This design was run with a modified .lib file in place of the original IHP SG13G2 PDK's. Gate delays, capacitances and power were changed (see the excerpt below), so these are not the results of the original IHP SG13G2. The PDK's .lef, .gds and wire RC files are unchanged.

**src/rtl/bram_stream_reader_pkg.sv**
```systemverilog
// rtl/bram_stream_reader_pkg.sv - shared types, FIFO depth and ones-complement add for bram_stream_reader
package bram_stream_reader_pkg;

  typedef enum logic [1:0] {
    IDLE  = 2'd0,
    READ  = 2'd1,
    DRAIN = 2'd2,
    DONE  = 2'd3
  } state_e;

  localparam int FIFO_DEPTH = 2;

  function automatic logic [15:0] ones_add(input logic [15:0] a, input logic [15:0] b);
    logic [16:0] s;
    s = {1'b0, a} + {1'b0, b};
    return s[15:0] + {15'd0, s[16]};
  endfunction

endpackage

```
**src/rtl/bram_stream_reader_if.sv**
```systemverilog
// rtl/bram_stream_reader_if.sv - output beat stream of bram_stream_reader (master drives, slave sinks)
interface bram_stream_reader_if #(
  parameter int DATA_WIDTH  = 64,
  parameter int BYTES_WIDTH = 3
);
  logic                   tvalid;
  logic [DATA_WIDTH-1:0]  tdata;
  logic                   tlast;
  logic [BYTES_WIDTH-1:0] tbytes;
  logic                   tready;

  modport master (output tvalid, tdata, tlast, tbytes, input tready);
  modport slave  (input tvalid, tdata, tlast, tbytes, output tready);
endinterface

```
**src/rtl/bram_stream_reader_skid_fifo2.sv**
```systemverilog
// rtl/bram_stream_reader_skid_fifo2.sv - 2-entry FIFO holding data/last/bytes with synchronous flush
module skid_fifo2
  import bram_stream_reader_pkg::*;
#(
  parameter int DATA_WIDTH  = 64,
  parameter int BYTES_WIDTH = 3
) (
  input  logic                   i_clk,
  input  logic                   i_areset_n,
  input  logic                   i_flush,
  input  logic                   i_push,
  input  logic [DATA_WIDTH-1:0]  i_data,
  input  logic                   i_last,
  input  logic [BYTES_WIDTH-1:0] i_bytes,
  input  logic                   i_pop,
  output logic [DATA_WIDTH-1:0]  o_data,
  output logic                   o_last,
  output logic [BYTES_WIDTH-1:0] o_bytes,
  output logic                   o_full,
  output logic                   o_empty
);

  logic [DATA_WIDTH-1:0]  data_q  [FIFO_DEPTH];
  logic [BYTES_WIDTH-1:0] bytes_q [FIFO_DEPTH];
  logic [FIFO_DEPTH-1:0]  last_q;
  logic                   wr_ptr_q, rd_ptr_q;
  logic [1:0]             count_q;
  logic                   do_push, do_pop;

  assign o_full  = (count_q == 2'd2);
  assign o_empty = (count_q == 2'd0);
  assign do_pop  = i_pop & ~o_empty;
  assign do_push = i_push & (~o_full | i_pop);

  // Head entry is read in place so it stays stable until popped.
  assign o_data  = data_q[rd_ptr_q];
  assign o_last  = last_q[rd_ptr_q];
  assign o_bytes = bytes_q[rd_ptr_q];

  always_ff @(posedge i_clk or negedge i_areset_n) begin
    if (!i_areset_n) begin
      for (int i = 0; i < FIFO_DEPTH; i++) begin
        data_q[i]  <= '0;
        bytes_q[i] <= '0;
      end
      last_q   <= '0;
      wr_ptr_q <= 1'b0;
      rd_ptr_q <= 1'b0;
      count_q  <= 2'd0;
    end else if (i_flush) begin
      wr_ptr_q <= 1'b0;
      rd_ptr_q <= 1'b0;
      count_q  <= 2'd0;
    end else begin
      if (do_push) begin
        data_q[wr_ptr_q]  <= i_data;
        last_q[wr_ptr_q]  <= i_last;
        bytes_q[wr_ptr_q] <= i_bytes;
        wr_ptr_q          <= ~wr_ptr_q;
      end
      if (do_pop) rd_ptr_q <= ~rd_ptr_q;
      count_q <= count_q + {1'b0, do_push} - {1'b0, do_pop};
    end
  end

endmodule

```
**src/rtl/bram_stream_reader.sv**
```systemverilog
// rtl/bram_stream_reader.sv - frame reader from a 1-cycle-latency BRAM port to a beat stream
// Optional ones-complement checksum output enabled by BRAM_STREAM_READER_CSUM_EN.
module bram_stream_reader
  import bram_stream_reader_pkg::*;
#(
  parameter int ADDR_WIDTH  = 8,
  parameter int DATA_WIDTH  = 64,
  parameter int BYTES_WIDTH = 3
) (
  input  logic                   i_clk,
  input  logic                   i_areset_n,
  input  logic                   i_start,
  input  logic                   i_abort,
  input  logic [ADDR_WIDTH-1:0]  i_base_addr,
  input  logic [ADDR_WIDTH:0]    i_word_count,
  input  logic [BYTES_WIDTH-1:0] i_last_bytes,
  output logic                   o_ram_en,
  output logic [ADDR_WIDTH-1:0]  o_ram_addr,
  input  logic [DATA_WIDTH-1:0]  i_ram_data,
  bram_stream_reader_if.master   strm,
  output logic                   o_busy,
  output logic                   o_done
`ifdef BRAM_STREAM_READER_CSUM_EN
  ,
  output logic [15:0]            o_csum
`endif
);

  state_e                 state_q, state_d;
  logic [ADDR_WIDTH-1:0]  addr_q, addr_d;
  logic [ADDR_WIDTH:0]    left_q, left_d;
  logic [BYTES_WIDTH-1:0] last_bytes_q, last_bytes_d;
  logic                   inflight_q, inflight_last_q;
  logic                   fifo_full, fifo_empty;
  logic [1:0]             fifo_occ, used;
  logic                   abort_act, pop, issue, last_issue, start_acc;

  assign start_acc  = (state_q == IDLE) & i_start;
  assign abort_act  = i_abort & (state_q != IDLE);
  assign pop        = strm.tvalid & strm.tready & ~abort_act;
  assign fifo_occ   = fifo_full ? 2'd2 : (fifo_empty ? 2'd0 : 2'd1);
  // A beat popped this cycle frees its slot in time for a new read, giving full rate.
  assign used       = fifo_occ + {1'b0, inflight_q} - {1'b0, pop};
  assign issue      = (state_q == READ) & ~i_abort & (used < 2'd2);
  assign last_issue = issue & (left_q == (ADDR_WIDTH+1)'(1));

  always_ff @(posedge i_clk or negedge i_areset_n) begin
    if (!i_areset_n) state_q <= IDLE;
    else             state_q <= state_d;
  end

  always_comb begin
    state_d = state_q;
    case (state_q)
      IDLE:  if (i_start) state_d = (i_word_count == '0) ? DONE : READ;
      READ:  if (last_issue) state_d = DRAIN;
      DRAIN: if (~inflight_q & (fifo_empty | (~fifo_full & pop))) state_d = DONE;
      DONE:  state_d = IDLE;
      default: state_d = IDLE;
    endcase
    if (abort_act && state_q != DONE) state_d = DONE;
  end

  always_comb begin
    o_ram_en   = issue;
    o_ram_addr = addr_q;
    o_busy     = (state_q != IDLE);
    o_done     = (state_q == DONE);
  end

  always_comb begin
    addr_d       = addr_q;
    left_d       = left_q;
    last_bytes_d = last_bytes_q;
    if (start_acc) begin
      addr_d       = i_base_addr;
      left_d       = i_word_count;
      last_bytes_d = i_last_bytes;
    end else if (issue) begin
      addr_d = addr_q + 1'b1;
      left_d = left_q - 1'b1;
    end
  end

  always_ff @(posedge i_clk or negedge i_areset_n) begin
    if (!i_areset_n) begin
      addr_q          <= '0;
      left_q          <= '0;
      last_bytes_q    <= '0;
      inflight_q      <= 1'b0;
      inflight_last_q <= 1'b0;
    end else begin
      addr_q          <= addr_d;
      left_q          <= left_d;
      last_bytes_q    <= last_bytes_d;
      inflight_q      <= issue;
      inflight_last_q <= last_issue;
    end
  end

  assign strm.tvalid = ~fifo_empty;

  skid_fifo2 #(
    .DATA_WIDTH  (DATA_WIDTH),
    .BYTES_WIDTH (BYTES_WIDTH)
  ) u_fifo (
    .i_clk      (i_clk),
    .i_areset_n (i_areset_n),
    .i_flush    (abort_act),
    .i_push     (inflight_q),
    .i_data     (i_ram_data),
    .i_last     (inflight_last_q),
    .i_bytes    (inflight_last_q ? last_bytes_q : '0),
    .i_pop      (pop),
    .o_data     (strm.tdata),
    .o_last     (strm.tlast),
    .o_bytes    (strm.tbytes),
    .o_full     (fifo_full),
    .o_empty    (fifo_empty)
  );

`ifdef BRAM_STREAM_READER_CSUM_EN
  logic [15:0] csum_q, csum_d, lane;

  // Lanes are big-endian 16-bit slices from the MSB; tbytes counts valid bytes from the MSB.
  always_comb begin
    csum_d = csum_q;
    lane   = '0;
    if (start_acc) begin
      csum_d = '0;
    end else if (pop) begin
      for (int l = 0; l < DATA_WIDTH/16; l++) begin
        lane = strm.tdata[DATA_WIDTH-1-16*l -: 16];
        if (strm.tbytes != '0) begin
          if (2*l >= int'(strm.tbytes))        lane = '0;
          else if (2*l+1 >= int'(strm.tbytes)) lane[7:0] = '0;
        end
        csum_d = ones_add(csum_d, lane);
      end
    end
  end

  always_ff @(posedge i_clk or negedge i_areset_n) begin
    if (!i_areset_n) csum_q <= '0;
    else             csum_q <= csum_d;
  end

  assign o_csum = csum_q;
`endif

endmodule
```
**src/flat_wrapper.sv**
```systemverilog
// flat-port wrapper written by rule: the top's interface ports become plain ports
module bram_stream_reader_flat import bram_stream_reader_pkg::*;
#(
  parameter int ADDR_WIDTH  = 8,
  parameter int DATA_WIDTH  = 64,
  parameter int BYTES_WIDTH = 3
)
  (i_clk, i_areset_n, i_start, i_abort, i_base_addr, i_word_count, i_last_bytes, o_ram_en, o_ram_addr, i_ram_data, o_busy, o_done, strm_tvalid, strm_tdata, strm_tlast, strm_tbytes, strm_tready);
  bram_stream_reader_if #(.DATA_WIDTH(DATA_WIDTH), .BYTES_WIDTH(BYTES_WIDTH)) strm_i ();
  input  logic i_clk;
  input  logic i_areset_n;
  input  logic i_start;
  input  logic i_abort;
  input  logic [ADDR_WIDTH-1:0] i_base_addr;
  input  logic [ADDR_WIDTH:0] i_word_count;
  input  logic [BYTES_WIDTH-1:0] i_last_bytes;
  output logic o_ram_en;
  output logic [ADDR_WIDTH-1:0] o_ram_addr;
  input  logic [DATA_WIDTH-1:0] i_ram_data;
  output logic o_busy;
  output logic o_done;
  output wire logic [$bits(strm_i.tvalid)-1:0] strm_tvalid;
  output wire logic [$bits(strm_i.tdata)-1:0] strm_tdata;
  output wire logic [$bits(strm_i.tlast)-1:0] strm_tlast;
  output wire logic [$bits(strm_i.tbytes)-1:0] strm_tbytes;
  input wire logic [$bits(strm_i.tready)-1:0] strm_tready;
  assign strm_tvalid = strm_i.tvalid;
  assign strm_tdata = strm_i.tdata;
  assign strm_tlast = strm_i.tlast;
  assign strm_tbytes = strm_i.tbytes;
  assign strm_i.tready = strm_tready;
  bram_stream_reader #(.ADDR_WIDTH(ADDR_WIDTH), .DATA_WIDTH(DATA_WIDTH), .BYTES_WIDTH(BYTES_WIDTH)) u_core (.i_clk(i_clk), .i_areset_n(i_areset_n), .i_start(i_start), .i_abort(i_abort), .i_base_addr(i_base_addr), .i_word_count(i_word_count), .i_last_bytes(i_last_bytes), .o_ram_en(o_ram_en), .o_ram_addr(o_ram_addr), .i_ram_data(i_ram_data), .strm(strm_i), .o_busy(o_busy), .o_done(o_done));
endmodule
```
**config.mk**
```make
export PLATFORM = ihp-sg13g2
export DESIGN_NAME = bram_stream_reader_flat
export DESIGN_NICKNAME = d
export VERILOG_FILES = /design/src/rtl/bram_stream_reader_pkg.sv /design/src/rtl/bram_stream_reader_if.sv /design/src/rtl/bram_stream_reader_skid_fifo2.sv /design/src/rtl/bram_stream_reader.sv /design/src/flat_wrapper.sv
export SDC_FILE = /design/constraint.sdc
export NUM_CORES = 1
export LEC_CHECK = 0
export ABC_AREA = 1
export BUFFER_PORTS_ARGS = -buffer_cell sg13g2_buf_2
export CAP_MARGIN = 0
export CORE_AREA = 18 18 188 191
export DETAILED_ROUTE_END_ITERATION = 8
export DIE_AREA = 0 0 206 209
export HOLD_SLACK_MARGIN = 0.08
export LIB_FILES = /design/modified/sg13g2_stdcell_typ_1p20V_25C.lib
export MAX_ROUTING_LAYER = Metal4
export PLACE_DENSITY = 0.74
export SETUP_SLACK_MARGIN = 0.1
export SLEW_MARGIN = 20
export SYNTH_ARGS = -nofsm -noshare
export SYNTH_HDL_FRONTEND = slang
export SYNTH_SLANG_ARGS = --single-unit
```
**constraint.sdc**
```tcl
create_clock -name i_clk -period 0.8 [get_ports i_clk]
set_input_delay 0.16 -clock i_clk [delete_from_list [all_inputs] [get_ports i_clk]]
set_output_delay 0.16 -clock i_clk [all_outputs]
set_load 0.005 [all_outputs]
```
**ihp-sg13g2_excerpts/config.mk**
```make
# Some lines of ihp-sg13g2/config.mk
# A value set with ?= is a default, which the design's own settings replace.
export DONT_USE_CELLS += \
sg13g2_lgcp_1 \
sg13g2_sighold \
sg13g2_slgcp_1 \
sg13g2_dfrbp_2
export IO_PLACER_V ?= Metal2
export IO_PLACER_H ?= Metal3
export MIN_ROUTING_LAYER    ?= Metal2
export MAX_ROUTING_LAYER    ?= Metal5
```
**ihp-sg13g2_excerpts/tech.lef**
```lef
# Some lines of ihp-sg13g2/lef/sg13g2_tech.lef
LAYER Metal2
  TYPE ROUTING ;
  DIRECTION VERTICAL ;
  PITCH 0.48 ;
  WIDTH 0.20 ;
END Metal2
LAYER Metal3
  TYPE ROUTING ;
  DIRECTION HORIZONTAL ;
  PITCH 0.42 ;
  WIDTH 0.20 ;
END Metal3
LAYER Metal4
  TYPE ROUTING ;
  DIRECTION VERTICAL ;
  PITCH 0.48 ;
  WIDTH 0.20 ;
END Metal4
LAYER Metal5
  TYPE ROUTING ;
  DIRECTION HORIZONTAL ;
  PITCH 0.42 ;
  WIDTH 0.20 ;
END Metal5
# Some lines of ihp-sg13g2/lef/sg13g2_stdcell.lef
SITE CoreSite
  CLASS CORE ;
  SIZE 0.48 BY 3.78 ;
END CoreSite
```
**ihp-sg13g2_excerpts/setRC.tcl**
```tcl
# Some lines of ihp-sg13g2/setRC.tcl
# kohm/um and pF/um, for estimates until the routed wires are extracted.
set_layer_rc -layer Metal2 -resistance 2.53519E-03 -capacitance 1.69121E-04
set_layer_rc -layer Metal3 -resistance 1.54329E-03 -capacitance 1.82832E-04
set_layer_rc -layer Metal4 -resistance 6.31424E-04 -capacitance 1.66454E-04
set_layer_rc -layer Metal5 -resistance 6.84051E-04 -capacitance 8.57431E-05
set_wire_rc -signal -resistance 2.07259E-03 -capacitance 1.73072E-04
set_wire_rc -clock -resistance 2.48603E-03 -capacitance 1.44812E-04
```
**ihp-sg13g2_excerpts/modified/cells.lib**
```liberty
/* modified .lib: these are not the original PDK's values */
/* An excerpt, not the whole library; the values are the modified ones that the flow read. Cells:
   for some kinds of gate, the type with the most total area after synthesis of run 1. It also
   covers part of the worst setup path after layout of run 1. Delay tables are given for some arcs
   of that path, cut to the rows and columns near its slews and loads. Of an arc's conditions, only
   those that set its delay on the path are kept. The other tables are samples, cut to their first
   index points. Everything else is left out. */
/* /design/modified/sg13g2_stdcell_typ_1p20V_25C.lib (modified) */
library (sg13g2_stdcell_typ_1p20V_25C) {
  delay_model : table_lookup;
  capacitive_load_unit (1,pf);
  leakage_power_unit : "1pW";
  time_unit : "1ns";
  voltage_unit : "1V";
  input_threshold_pct_fall : 50;
  input_threshold_pct_rise : 50;
  nom_voltage : 1.2;
  output_threshold_pct_fall : 50;
  output_threshold_pct_rise : 50;
  slew_lower_threshold_pct_fall : 20;
  slew_lower_threshold_pct_rise : 20;
  slew_upper_threshold_pct_fall : 80;
  slew_upper_threshold_pct_rise : 80;
  power_lut_template (POWER_7x7ds1) {
    variable_1 : input_transition_time;
    variable_2 : total_output_net_capacitance;
  }
  lu_table_template (TIMING_DELAY_7x7ds1) {
    variable_1 : input_net_transition;
    variable_2 : total_output_net_capacitance;
  }
  power_lut_template (passive_POWER_7x1ds1) {
    variable_1 : input_transition_time;
  }
  cell (sg13g2_a21oi_1) {
    area : 9.072;
    cell_leakage_power : 111.043;
    pin (Y) {
      direction : "output";
      function : "!((A1*A2)+B1)";
      max_capacitance : 0.3;
      timing () {
        related_pin : "A1";
        timing_sense : negative_unate;
        timing_type : combinational;
        cell_rise (TIMING_DELAY_7x7ds1) {
          index_1 ("0.0186, 0.0966, 0.174");
          index_2 ("0.001, 0.0234");
          values ( \
            "0.0281461, 0.107222", \
            "0.0435887, 0.126697", \
            "0.052042, 0.143071" \
          );
        }
      }
    }
    pin (A1) {
      direction : "input";
      capacitance : 0.00352629;
      rise_capacitance : 0.00349353;
      fall_capacitance : 0.00355905;
    }
    pin (A2) {
      direction : "input";
      capacitance : 0.0035679;
      rise_capacitance : 0.00362211;
      fall_capacitance : 0.0035137;
    }
    pin (B1) {
      direction : "input";
      capacitance : 0.0033676;
      rise_capacitance : 0.0034501;
      fall_capacitance : 0.00328511;
    }
  }
  cell (sg13g2_buf_2) {
    area : 9.072;
    pin (X) {
      direction : "output";
      function : "A";
      max_capacitance : 0.6;
      timing () {
        related_pin : "A";
        timing_sense : positive_unate;
        timing_type : combinational;
        cell_rise (TIMING_DELAY_7x7ds1) {
          index_1 ("0.0186, 0.0966, 0.174");
          index_2 ("0.001, 0.0468");
          values ( \
            "0.0493401, 0.111058", \
            "0.0822874, 0.144956", \
            "0.103605, 0.167578" \
          );
        }
        cell_fall (TIMING_DELAY_7x7ds1) {
          index_1 ("0.0186, 0.0966");
          index_2 ("0.001, 0.0468");
          values ( \
            "0.053722, 0.10786", \
            "0.0856493, 0.140931" \
          );
        }
      }
    }
    pin (A) {
      direction : "input";
      capacitance : 0.00227876;
      rise_capacitance : 0.00231681;
      fall_capacitance : 0.0022407;
    }
  }
  cell (sg13g2_buf_8) {
    area : 23.5872;
    cell_leakage_power : 533.371;
    pin (X) {
      direction : "output";
      function : "A";
      max_capacitance : 2.4;
      timing () {
        related_pin : "A";
        timing_sense : positive_unate;
        timing_type : combinational;
        cell_rise (TIMING_DELAY_7x7ds1) {
          index_1 ("0.0186, 0.0966, 0.174");
          index_2 ("0.001, 0.1872, 0.312");
          values ( \
            "0.049166, 0.113266, 0.151869", \
            "0.0824371, 0.147572, 0.186043", \
            "0.104083, 0.170945, 0.209334" \
          );
        }
      }
    }
    pin (A) {
      direction : "input";
      capacitance : 0.00745223;
      rise_capacitance : 0.0075767;
      fall_capacitance : 0.00732777;
    }
  }
  cell (sg13g2_dfrbpq_1) {
    area : 48.9888;
    cell_leakage_power : 229.732;
    pin (Q) {
      direction : "output";
      function : "IQ";
      max_capacitance : 0.3;
    }
    pin (CLK) {
      direction : "input";
      capacitance : 0.00301895;
      rise_capacitance : 0.00323659;
      fall_capacitance : 0.00276504;
      internal_power () {
        rise_power (passive_POWER_7x1ds1) {
          index_1 ("0.0186, 0.0966");
          values ( \
            "0.00983165, 0.00948784" \
          );
        }
      }
    }
    pin (D) {
      direction : "input";
      capacitance : 0.00154739;
      rise_capacitance : 0.00153639;
      fall_capacitance : 0.00155839;
    }
    pin (RESET_B) {
      direction : "input";
      capacitance : 0.00554446;
      rise_capacitance : 0.00555528;
      fall_capacitance : 0.00553543;
    }
    ff (IQ,IQN) {
      clear : "RESET_B'";
      clocked_on : "CLK";
      next_state : "D";
    }
  }
  cell (sg13g2_dfrbpq_2) {
    area : 50.8032;
    pin (Q) {
      direction : "output";
      function : "IQ";
      max_capacitance : 0.6;
      timing () {
        related_pin : "CLK";
        timing_sense : non_unate;
        timing_type : rising_edge;
        cell_rise (TIMING_DELAY_7x7ds1) {
          index_1 ("0.0186, 0.0966");
          index_2 ("0.0468, 0.078");
          values ( \
            "0.160294, 0.189479", \
            "0.185446, 0.214608" \
          );
        }
      }
    }
    pin (CLK) {
      direction : "input";
      capacitance : 0.00302918;
      rise_capacitance : 0.00324719;
      fall_capacitance : 0.00277482;
    }
    pin (D) {
      direction : "input";
      capacitance : 0.00155138;
      rise_capacitance : 0.00154053;
      fall_capacitance : 0.00156223;
    }
    pin (RESET_B) {
      direction : "input";
      capacitance : 0.00559248;
      rise_capacitance : 0.00560378;
      fall_capacitance : 0.00558308;
    }
    ff (IQ,IQN) {
      clear : "RESET_B'";
      clocked_on : "CLK";
      next_state : "D";
    }
  }
  cell (sg13g2_inv_1) {
    area : 5.4432;
    cell_leakage_power : 42.2121;
    pin (Y) {
      direction : "output";
      function : "!(A)";
      max_capacitance : 0.3;
      timing () {
        related_pin : "A";
        timing_sense : negative_unate;
        timing_type : combinational;
        cell_rise (TIMING_DELAY_7x7ds1) {
          index_1 ("0.0186, 0.0966");
          index_2 ("0.001, 0.0234");
          values ( \
            "0.0117219, 0.0483912", \
            "0.022705, 0.072606" \
          );
        }
      }
    }
    pin (A) {
      direction : "input";
      capacitance : 0.00260938;
      rise_capacitance : 0.00265647;
      fall_capacitance : 0.0025623;
    }
  }
  cell (sg13g2_mux2_1) {
    area : 18.144;
    cell_leakage_power : 192.144;
    pin (X) {
      direction : "output";
      function : "(!S*A0)+(S*A1)";
      max_capacitance : 0.3;
      timing () {
        related_pin : "S";
        timing_sense : negative_unate;
        timing_type : combinational;
        when : "(A0 * !A1)";
        cell_fall (TIMING_DELAY_7x7ds1) {
          index_1 ("0.0186, 0.0966");
          index_2 ("0.001, 0.0234");
          values ( \
            "0.124746, 0.184216", \
            "0.154793, 0.214197" \
          );
        }
      }
      internal_power () {
        related_pin : "S";
        rise_power (POWER_7x7ds1) {
          index_1 ("0.0186, 0.0966, 0.174");
          index_2 ("0.001, 0.0234, 0.039");
          values ( \
            "0.00916754, 0.00955194, 0.00957972", \
            "0.00907528, 0.0094402, 0.00949918", \
            "0.00904377, 0.00933718, 0.00939939" \
          );
        }
      }
    }
    pin (A0) {
      direction : "input";
      capacitance : 0.00266933;
      rise_capacitance : 0.00271009;
      fall_capacitance : 0.00262856;
    }
    pin (A1) {
      direction : "input";
      capacitance : 0.00276923;
      rise_capacitance : 0.00280982;
      fall_capacitance : 0.00272863;
    }
    pin (S) {
      direction : "input";
      capacitance : 0.0048483;
      rise_capacitance : 0.00489273;
      fall_capacitance : 0.00480387;
    }
  }
  cell (sg13g2_nand2_1) {
    area : 7.2576;
    cell_leakage_power : 47.9349;
    pin (Y) {
      direction : "output";
      function : "!(A*B)";
      max_capacitance : 0.3;
      timing () {
        related_pin : "A";
        timing_sense : negative_unate;
        timing_type : combinational;
        cell_rise (TIMING_DELAY_7x7ds1) {
          index_1 ("0.0186, 0.0966");
          index_2 ("0.001, 0.0234");
          values ( \
            "0.0159026, 0.0608022", \
            "0.0305939, 0.0906591" \
          );
        }
      }
      internal_power () {
        related_pin : "B";
        rise_power (POWER_7x7ds1) {
          index_1 ("0.0186, 0.0966, 0.174");
          index_2 ("0.001, 0.0234, 0.039");
          values ( \
            "0.00191815, 0.00206323, 0.00203896", \
            "0.00176814, 0.00192937, 0.00193448", \
            "0.00188254, 0.00186873, 0.00190522" \
          );
        }
      }
    }
    pin (A) {
      direction : "input";
      capacitance : 0.00271277;
      rise_capacitance : 0.00275198;
      fall_capacitance : 0.00267357;
    }
    pin (B) {
      direction : "input";
      capacitance : 0.00279943;
      rise_capacitance : 0.00291027;
      fall_capacitance : 0.00268859;
    }
  }
  cell (sg13g2_nor2_1) {
    area : 7.2576;
    cell_leakage_power : 52.2418;
    pin (Y) {
      direction : "output";
      function : "!(A+B)";
      max_capacitance : 0.3;
      timing () {
        related_pin : "A";
        timing_sense : negative_unate;
        timing_type : combinational;
        cell_rise (TIMING_DELAY_7x7ds1) {
          index_1 ("0.0186, 0.0966, 0.174");
          index_2 ("0.001, 0.0234, 0.039");
          values ( \
            "0.0322999, 0.133146, 0.202276", \
            "0.0505202, 0.157111, 0.226473", \
            "0.0604204, 0.178021, 0.248268" \
          );
        }
      }
    }
    pin (A) {
      direction : "input";
      capacitance : 0.00337515;
      rise_capacitance : 0.00334352;
      fall_capacitance : 0.00340679;
    }
    pin (B) {
      direction : "input";
      capacitance : 0.00324016;
      rise_capacitance : 0.00332197;
      fall_capacitance : 0.00315833;
    }
  }
  cell (sg13g2_o21ai_1) {
    area : 9.072;
    cell_leakage_power : 124.107;
    pin (Y) {
      direction : "output";
      function : "!((A1+A2)*B1)";
      max_capacitance : 0.3;
      timing () {
        related_pin : "A1";
        timing_sense : negative_unate;
        timing_type : combinational;
        cell_rise (TIMING_DELAY_7x7ds1) {
          index_1 ("0.0186, 0.0966");
          index_2 ("0.001, 0.0234, 0.039");
          values ( \
            "0.0608258, 0.203501, 0.301195", \
            "0.086767, 0.232989, 0.330942" \
          );
        }
      }
    }
    pin (A1) {
      direction : "input";
      capacitance : 0.00343898;
      rise_capacitance : 0.00353346;
      fall_capacitance : 0.0033445;
    }
    pin (A2) {
      direction : "input";
      capacitance : 0.00340741;
      rise_capacitance : 0.00359809;
      fall_capacitance : 0.00321673;
    }
    pin (B1) {
      direction : "input";
      capacitance : 0.00327382;
      rise_capacitance : 0.00336561;
      fall_capacitance : 0.00318203;
    }
  }
  cell (sg13g2_xnor2_1) {
    area : 14.5152;
    cell_leakage_power : 85.6975;
    pin (Y) {
      direction : "output";
      function : "!(A^B)";
      max_capacitance : 0.3;
      timing () {
        related_pin : "A";
        timing_sense : non_unate;
        timing_type : combinational;
        cell_rise (TIMING_DELAY_7x7ds1) {
          index_1 ("0.0186, 0.0966, 0.174");
          index_2 ("0.001, 0.0234, 0.039");
          values ( \
            "0.055484, 0.190143, 0.281874", \
            "0.0835766, 0.222955, 0.315057", \
            "0.101028, 0.251294, 0.344192" \
          );
        }
      }
    }
    pin (A) {
      direction : "input";
      capacitance : 0.00674615;
      rise_capacitance : 0.00678598;
      fall_capacitance : 0.00670632;
    }
    pin (B) {
      direction : "input";
      capacitance : 0.00610597;
      rise_capacitance : 0.00613153;
      fall_capacitance : 0.00608041;
    }
  }
}
```
# results with the modified .lib
* Cells and area after synthesis of run 1, for the excerpt's cell types *
instances and area
  cell                           number  total area (µm²)
  dfrbpq_1                       164     8034.2
  mux2_1                         72      1306.4
  nand2_1                        117     849.1
  a21oi_1                        90      816.5
  o21ai_1                        80      725.8
  nor2_1                         83      602.4
  inv_1                          108     587.9
  buf_8                          18      424.6
  buf_2                          10      90.7
  xnor2_1                        1       14.5
  types not in the excerpt (15)  71      745.5
  total                          814     14197.5

* Cell delays on the worst setup path of the routed design of run 1 *
Extracted parasitics: loads include the wires, and delays are computed at the effective capacitance, not at the whole load.

launch
  kind = register -> output
  clock arrival at the launching flip-flop = 0.2967 ns

arc by arc
  cell      pins      edge in and out  wire delay to the input (ns)  slew at the input (ns)  fanout  output load (pF)  arc delay (ns)
  dfrbpq_2  CLK to Q  rise to rise     0.0000                        0.0228                  6       0.0549            0.1683
  buf_2     A to X    rise to rise     0.0017                        0.0791                  1       0.0138            0.0923
  buf_8     A to X    rise to rise     0.0003                        0.0357                  7       0.0514            0.0736
  mux2_1    S to X    rise to fall     0.0007                        0.0334                  1       0.0141            0.1652
  buf_2     A to X    fall to fall     0.0004                        0.0601                  1       0.0166            0.0892

end of the path
  data arrival time = 0.8888 ns
  required time = 0.6400 ns
  setup slack = -0.2488 ns

# results with the modified .lib
==> impl_metrics.csv, run 1 <==
group,metric,value,unit
worst_setup_path,worst-endpoint-arrival,0.89,ns
hold_path,hold_crit_start,"i_abort",
sta,drv_fanout,1,
worst_setup_path,path_cells,"buf_2 -> buf_8 -> mux2_1 -> buf_2",
worst_setup_path,crit_path_top_delay_cell,"dfrbpq_2",
synth,synthXorXnorAreaFrac,0.1022,%
pwr,combinationalPowerShare,41.4,%
worst_setup_path,worst-setup-path-type,"reg -> out",
detailed_routing,routed_wire_length_per_instance,30.97,microns
placement,placer_congestion,0.6689,
detailed_routing,metal3RoutedLength,15.48,mm
sta,achievable_freq,953.5,MHz
synth,synth_compound_gate_area_share,11.41,%
finish,layout-area-overhead-vs-synth,66.93,%
hold_path,hold_path_class,"in -> reg",
detailed_routing,vias,8020,
clocking,clk_transition_reported_paths,0.03,ns
finish,layout.cells.most_common,"buf_2",
finish,drive_gt1_share,39.44,%
worst_setup_path,startpoint_type,"flop",
global_route,grt_antenna_before_repair,0,
detailed_routing,wirelength_metal2,22.65,mm
pwr,report.power.total,0.04530,W
clocking,worst_skew_pair.late_latency,0.31,ns
sta,worst-slew-pin-transition,0.2202,ns
pwr,leakagePower,495.8,nW
sta,finalClockSkew,0.01868,ns
worst_setup_path,worst_r2r_startpoint,"u_core.state_q[1]",
detailed_routing,route.top_layer_used,"Metal4",
pwr,cell_internal_pwr,0.03390,W
floorplanning,n_tap_cell,0,
sta,final_min_period_over_clock_period,131.1,%
detailed_routing,antenna_left,0,
clocking,cts_htree_levels,5,
synth,synthesis.yosys.warnings,1,
synth,ys_seq_elements,164,
worst_setup_path,crit_end,"strm_tdata[41]",
pwr,power.share.clock,23.1,%
sta,setup_viol,229,
synth,mappedNetlistNets,903,
global_route,first_pass_grt_wire_length,57.25,mm
synth,synth_comb_area_leader,"simple AND/OR/NAND/NOR gates",
detailed_routing,drt-total-wl,40.91,mm
global_route,gr_ovfl_total,0,
sta,timing.final.crit_period,1.049,ns
sta,timing_max_transition_violations_final,0,
floorplanning,die_area,0.04305,sq mm
detailed_routing,drcViolationCount,0,
worst_setup_path,critPathMaxFanout,7,
finish,post_layout_nonfiller_instances,1321,
global_route,global_route.usage.total,15.82,%
floorplanning,total_number_of_placement_rows,45,
clocking,cts.root.buffer_cell,"buf_8",
synth,number_of_distinct_library_cells_after_synthesis,25,
pwr,pwr_density_cell,1911,mW/mm^2
finish,fin_nets,1407,
detailed_routing,route.detailed.vias_per_inst,6.071,
pwr,netSwitchingPower,0.01140,W
worst_setup_path,critical_path.endpoint_type,"output port",
clocking,tritoncts,"done",
synth,synth-simple-area-share,13.25,%
floorplanning,initial_utilization,49.26,%
worst_setup_path,r2r_slack,-0.23,ns
synth,mappedNetlistArea,0.01420,sq mm
sta,slew-limit-headroom,91.22,%
floorplanning,core,0.02882,sq mm
floorplanning,boundaryPins,169,
synth,synth.area.mux_share,9.201,%
finish,layout_common_cells,"204 x buf_2, 156 x dfrbpq_1, 103 x nand2_1",
clocking,cts_buffer_depth,3,
worst_setup_path,reg2reg_to,"u_core.o_ram_addr[7]",
synth,sequential_area_share_after_synthesis,56.59,%
job,cap_violations,0,
finish,n_antenna_cell,0,
placement,post-place-cells,1098,
synth,count_of_mapped_cells_out_of_synthesis,814,
detailed_routing,dr.pass1.iters,4,
global_route,grt_pass1_vias,7939,
worst_setup_path,critical_path.startpoint,"u_core.u_fifo.rd_ptr_q",
worst_setup_path,required,0.64,ns
sta,final_hold_viol_count,0,
placement,total_half_perimeter_wirelength_after_legalization_and_detailed_placement,21.54,mm
status,status,"finished, violations left",
clocking,cts.sinks,164,
global_route,grt_max_degree,17,
synth,postSynthAreaPerCell,17.44,sq um
floorplanning,dieHeight,209,microns
pwr,share_seq_of_total_power,35.5,%
detailed_routing,dr.first_iter.drc_count,583,
detailed_routing,metal4RoutedLength,2.785,mm
status,violations,"max-fanout violations, negative setup slack",
sta,post-route-worst-setup-slack,-0.2488,ns
sta,grt_setup_unrepaired,"true",
clocking,cts_made_buffers,49,
worst_setup_path,critical-path-max-stage-delay,0.17,ns
worst_setup_path,worst_r2r_path_depth,15,
pwr,power.share.switching,25.17,%
worst_setup_path,critical_path.most_common_cell,"buf_2",
placement,io_buffer_count,168,
pwr,maximum_resistive_drop_on_vdd,41.01,mV
floorplanning,die-width,206,microns
## sequential cells by signal, indices dropped and copies added (netlist names)
signal,cells
u_core.u_fifo.data_q,128
u_core.left_q,9
u_core.o_ram_addr,8
u_core.u_fifo.bytes_q,6
u_core.last_bytes_q,3
u_core.state_q,2
u_core.u_fifo.count_q,2
u_core.u_fifo.last_q,2
u_core.inflight_last_q,1
u_core.inflight_q,1
u_core.u_fifo.rd_ptr_q,1
u_core.u_fifo.wr_ptr_q,1
## synth_stat cells
cell / count / area share, %
nand4_1: 3 / 0.23
buf_2: 10 / 0.64
mux2_1: 72 / 9.2
a21o_1: 1 / 0.089
nor2_1: 83 / 4.2
nor4_1: 1 / 0.077
inv_1: 108 / 4.1
nand2b_1: 8 / 0.51
buf_1: 9 / 0.46
nand2_1: 117 / 6.0
nand3b_1: 1 / 0.089
xnor2_1: 1 / 0.10
nor3_1: 6 / 0.38
a21oi_1: 90 / 5.8
buf_8: 18 / 3.0
dfrbpq_1: 164 / 57
buf_4: 6 / 0.61
nand2_2: 6 / 0.46
inv_4: 2 / 0.15
inv_8: 1 / 0.13
o21ai_1: 80 / 5.1
buf_16: 1 / 0.32
nor2b_1: 3 / 0.19
a22oi_1: 6 / 0.46
nand3_1: 17 / 1.1
## power groups by stage
stage               Combinational, W  Clock [W]  Sequential (W)
global placement              0.0104          0          0.0156
global route                  0.0198     0.0108          0.0163
detailed placement            0.0106          0          0.0156
floorplan                    0.00665          0          0.0152
finish                        0.0187     0.0105          0.0161
CTS                           0.0162     0.0103          0.0158
## cells by family (layout without fill, tap and decap cells)
kind of cell              after synthesis  in the layout
AOI/OAI and AO/OA                     177            177
buffers and inverters                 155            662
and+or+nand+nor                       245            245
DFF                                   164            164
muxes                                  72             72
xor gates and xnor gates                1              1
## layer usage
layer / GRT usage (%) / vias to the layer above
Metal5: - / -
Metal1: - / 3793
Metal4: 0.3540 / 0
Metal3: 16.27 / 419
Metal2: 30.71 / 3808
## what timing repair did
action                                  CTS  global route
setup buffers                            61            22
pin swaps                                31            35
endpoints found under the setup margin  227           238
endpoints found under the hold margin   153             0
resized for setup                       336            90
hold buffers                             86             0
## worst min path at each step
| stage | end | cells past startpoint |
|---|---|---|
| 6_report | u_core.state_q[1] | 5 |
| 5_1_grt | u_core.state_q[1] | 5 |
| 4_1_cts | u_core.state_q[1] | 5 |
| 3_5_place_dp | u_core.left_q[6] | 2 |
| 3_3_place_gp | u_core.left_q[6] | 2 |
| 2_1_floorplan | u_core.left_q[6] | 2 |
## metrics by stage
step | utilization, % | worst slack [ns] | hold WS (ns) | instance area [sq um] | TNS (ns)
5_1_grt | 82.23 | -0.2962 | 0.1191 | 23700 | -48.44
2_1_floorplan | - | 0.09418 | 0.1734 | 14240 | 0
3_5_place_dp | 56.65 | -0.08445 | 0.1866 | 16330 | -4.524
3_3_place_gp | 56.65 | -0.07345 | 0.1825 | 16330 | -3.003
6_report | 82.23 | -0.2488 | 0.1044 | 23700 | -36.80
4_1_cts | 78.89 | -0.2454 | 0.08209 | 22740 | -27.42
## area by class of cell
class                      count  area [sq um]
inverter                     111         653.2
timing repair buffer         497          8067
multi-input combinational    495          5362
sequential                   164          8049
fill                         816          5122
clock buffer                  54          1569
## critical path, delay by kind of cell (launching register included)
kind | cells | cell delay (ns)
buffers and inverters | 3 | 0.25
flip-flops | 1 | 0.17
multiplexers | 1 | 0.17
Note: power is estimated with default switching activity, not from simulation.
==> inputs of run 2 (changes only) <==
--- a/config.mk
+++ b/config.mk
@@ -7,8 +7,8 @@
 export LEC_CHECK = 0
 export ABC_AREA = 1
 export BUFFER_PORTS_ARGS = -buffer_cell sg13g2_buf_2
-export CAP_MARGIN = 0
 export CORE_AREA = 18 18 188 191
+export CTS_BUF_LIST = sg13g2_buf_8
 export DETAILED_ROUTE_END_ITERATION = 8
 export DIE_AREA = 0 0 206 209
 export HOLD_SLACK_MARGIN = 0.08
# results with the modified .lib
==> run 2 against run 1 <==
Effect of this change: largest cell class is now sequential cells; via count down 5.2%; critical endpoint is now strm_tdata[28]; register-to-register slack better by 0.05 ns; global-route usage down 0.77 points; non-clock buffer count decreased by 29; clock power fell by 22%; the run still ends with max-fanout violations, negative setup slack unresolved.
==> impl_metrics.csv, run 2 (synthesis gave the netlist of run 1 again) <==
group,metric,value,unit
status,status,"finished, violations left",
status,violations,"max-fanout violations, negative setup slack",
floorplanning,initial_utilization,49.26,%
floorplanning,dieHeight,209,microns
floorplanning,boundaryPins,169,
placement,total_half_perimeter_wirelength_after_legalization_and_detailed_placement,21.54,mm
sta,setup_viol,226,
detailed_routing,route.detailed.vias_per_inst,5.885,
clocking,cts.root.buffer_cell,"buf_8",
worst_setup_path,required,0.64,ns
finish,multiInputGateArea,0.005331,sq mm
detailed_routing,drt-total-wl,38.21,mm
floorplanning,die-width,206,microns
finish,largest_register_ffs,128,
finish,final.fill_count,911,
detailed_routing,dr.pass1.iters,4,
clocking,worst_skew_pair.late_latency,0.26,ns
sta,achievable_freq,995.5,MHz
finish,layout.area.seq,0.008040,sq mm
detailed_routing,wirelength_metal2,21.53,mm
sta,finalClockSkew,0.007076,ns
clocking,cts_buffer_depth,3,
clocking,cts.sinks,164,
placement,io_buffer_count,168,
detailed_routing,metal4RoutedLength,2.047,mm
pwr,report.power.total,0.04201,W
global_route,grt_antenna_before_repair,0,
clocking,cts_made_buffers,49,
detailed_routing,routed_wire_length_per_instance,29.57,microns
finish,fin_util,79.41,%
global_route,gr_ovfl_total,0,
detailed_routing,vias,7604,
hold_path,hold_path_class,"in -> reg",
sta,final_hold_viol_count,0,
pwr,pwr_density_cell,1835,mW/mm^2
global_route,grt_max_degree,17,
placement,placer_congestion,0.6689,
finish,biggest_register,"u_core.u_fifo.data_q",
detailed_routing,antenna_left,0,
global_route,global_route.usage.total,15.05,%
sta,drv_fanout,1,
worst_setup_path,critical_path.endpoint_type,"output port",
finish,n_antenna_cell,0,
finish,layout_common_cells,"207 x buf_2, 161 x dfrbpq_1, 106 x inv_1",
detailed_routing,dr.first_iter.drc_count,476,
sta,grt_setup_unrepaired,"true",
worst_setup_path,critPathMaxFanout,8,
global_route,first_pass_grt_wire_length,54.85,mm
detailed_routing,metal3RoutedLength,14.63,mm
sta,slew-limit-headroom,92.40,%
clocking,tritoncts,"done",
sta,post-route-worst-setup-slack,-0.2045,ns
global_route,grt_pass1_vias,7777,
floorplanning,n_tap_cell,0,
worst_setup_path,worst-endpoint-arrival,0.84,ns
clocking,clk_transition_reported_paths,0.02,ns
floorplanning,die_area,0.04305,sq mm
worst_setup_path,worst-setup-path-type,"reg -> out",
finish,fin_nets,1378,
sta,timing_max_transition_violations_final,0,
pwr,maximum_resistive_drop_on_vdd,24.01,mV
finish,layout-area-overhead-vs-synth,61.21,%
floorplanning,core,0.02882,sq mm
sta,final_min_period_over_clock_period,125.6,%
pwr,leakagePower,518.3,nW
sta,timing.final.crit_period,1.005,ns
finish,drive_gt1_share,39.09,%
detailed_routing,drcViolationCount,0,
clocking,cts_htree_levels,5,
finish,layout.cells.most_common,"buf_2",
sta,worst-slew-pin-transition,0.1906,ns
worst_setup_path,startpoint_type,"flop",
floorplanning,total_number_of_placement_rows,45,
job,cap_violations,0,
-- run 2: changes by cell type in the layout (fill, tap and decap cells not counted), moves of 3 or more --
| cell | before | now |
|---|---|---|
| buf_2 | 204 | 207 |
| inv_1 | 100 | 106 |
| dfrbpq_2 | 8 | 3 |
| a21oi_1 | 52 | 55 |
| buf_4 | 4 | 0 |
| dfrbpq_1 | 156 | 161 |
| buf_16 | 84 | 66 |
| a21oi_2 | 38 | 35 |
| buf_8 | 77 | 92 |
| dlygate4sd3_1 | 86 | 77 |
| buf_1 | 96 | 75 |
-- run 2: path summary, 6_finish.rpt --
check / endpoint / cells after the start / start / slack (ns)
max reg2reg: u_core.u_fifo.data_q[19] / 14 / u_core.state_q[0] / -0.18
min in group asynchronous: u_core.u_fifo.data_q[0] / 1 / i_areset_n / 0.11
max: strm_tdata[28] / 4 / u_core.u_fifo.rd_ptr_q / -0.20
min reg2reg: u_core.left_q[6] / 2 / u_core.left_q[6] / 0.19
max in group asynchronous: u_core.u_fifo.data_q[62] / 3 / i_areset_n / 0.34
min: u_core.state_q[0] / 5 / i_start / 0.1
-- run 2: critical path, cell delays in order, from the launching register on --
cell	delay, ns
dfrbpq_2	0.18
buf_8	0.10
buf_16	0.07
mux2_1	0.16
buf_2	0.08
-- run 2: cell type report --
| class | instances | area share [%] |
|---|---|---|
| multi-input cells | 495 | 23.29 |
| inverters | 111 | 2.830 |
| clock inverters | 5 | 0.1189 |
| flip-flops and latches | 164 | 35.12 |
| clock buffers | 49 | 5.050 |
| repair buffers | 468 | 33.59 |
-- run 2: timing repair --
| action | in CTS | in global routing |
|---|---|---|
| endpoints found under the hold margin | 141 | 0 |
| setup buffers | 50 | 13 |
| pin swaps | 31 | 27 |
| setup endpoints to repair | 225 | 235 |
| gates resized for setup | 332 | 73 |
| hold buffers | 77 | 0 |
-- run 2: report_power, final --
group | switching, W | internal (W)
clock | 0.00255 | 0.00564
combinational | 0.00638 | 0.0114
sequential | 0.00171 | 0.0143
-- run 2: per-stage QoR --
step / hold slack, ns / setup TNS (ns) / instance area [sq um] / setup slack (ns) / std cells
after floorplan: 0.1734 / 0 / 14240 / 0.09418 / 814
after global placement: 0.1825 / -3.003 / 16330 / -0.07345 / 1098
after detailed placement: 0.1866 / -4.524 / 16330 / -0.08445 / 1098
after CTS: 0.08632 / -20.50 / 22130 / -0.1953 / 1279
after global routing: 0.09846 / -40.55 / 22890 / -0.2674 / 1292
final: 0.09934 / -27.67 / 22890 / -0.2045 / 1292
-- run 2: routing by layer --
| metal | vias up | share of wire, % | GRT usage (%) |
|---|---|---|---|
| Metal1 | 3746 | - | - |
| Metal2 | 3582 | 56 | 28.94 |
| Metal3 | 276 | 38 | 15.66 |
| Metal4 | 0 | 5.4 | 0.3844 |
| Metal5 | - | 0 | - |
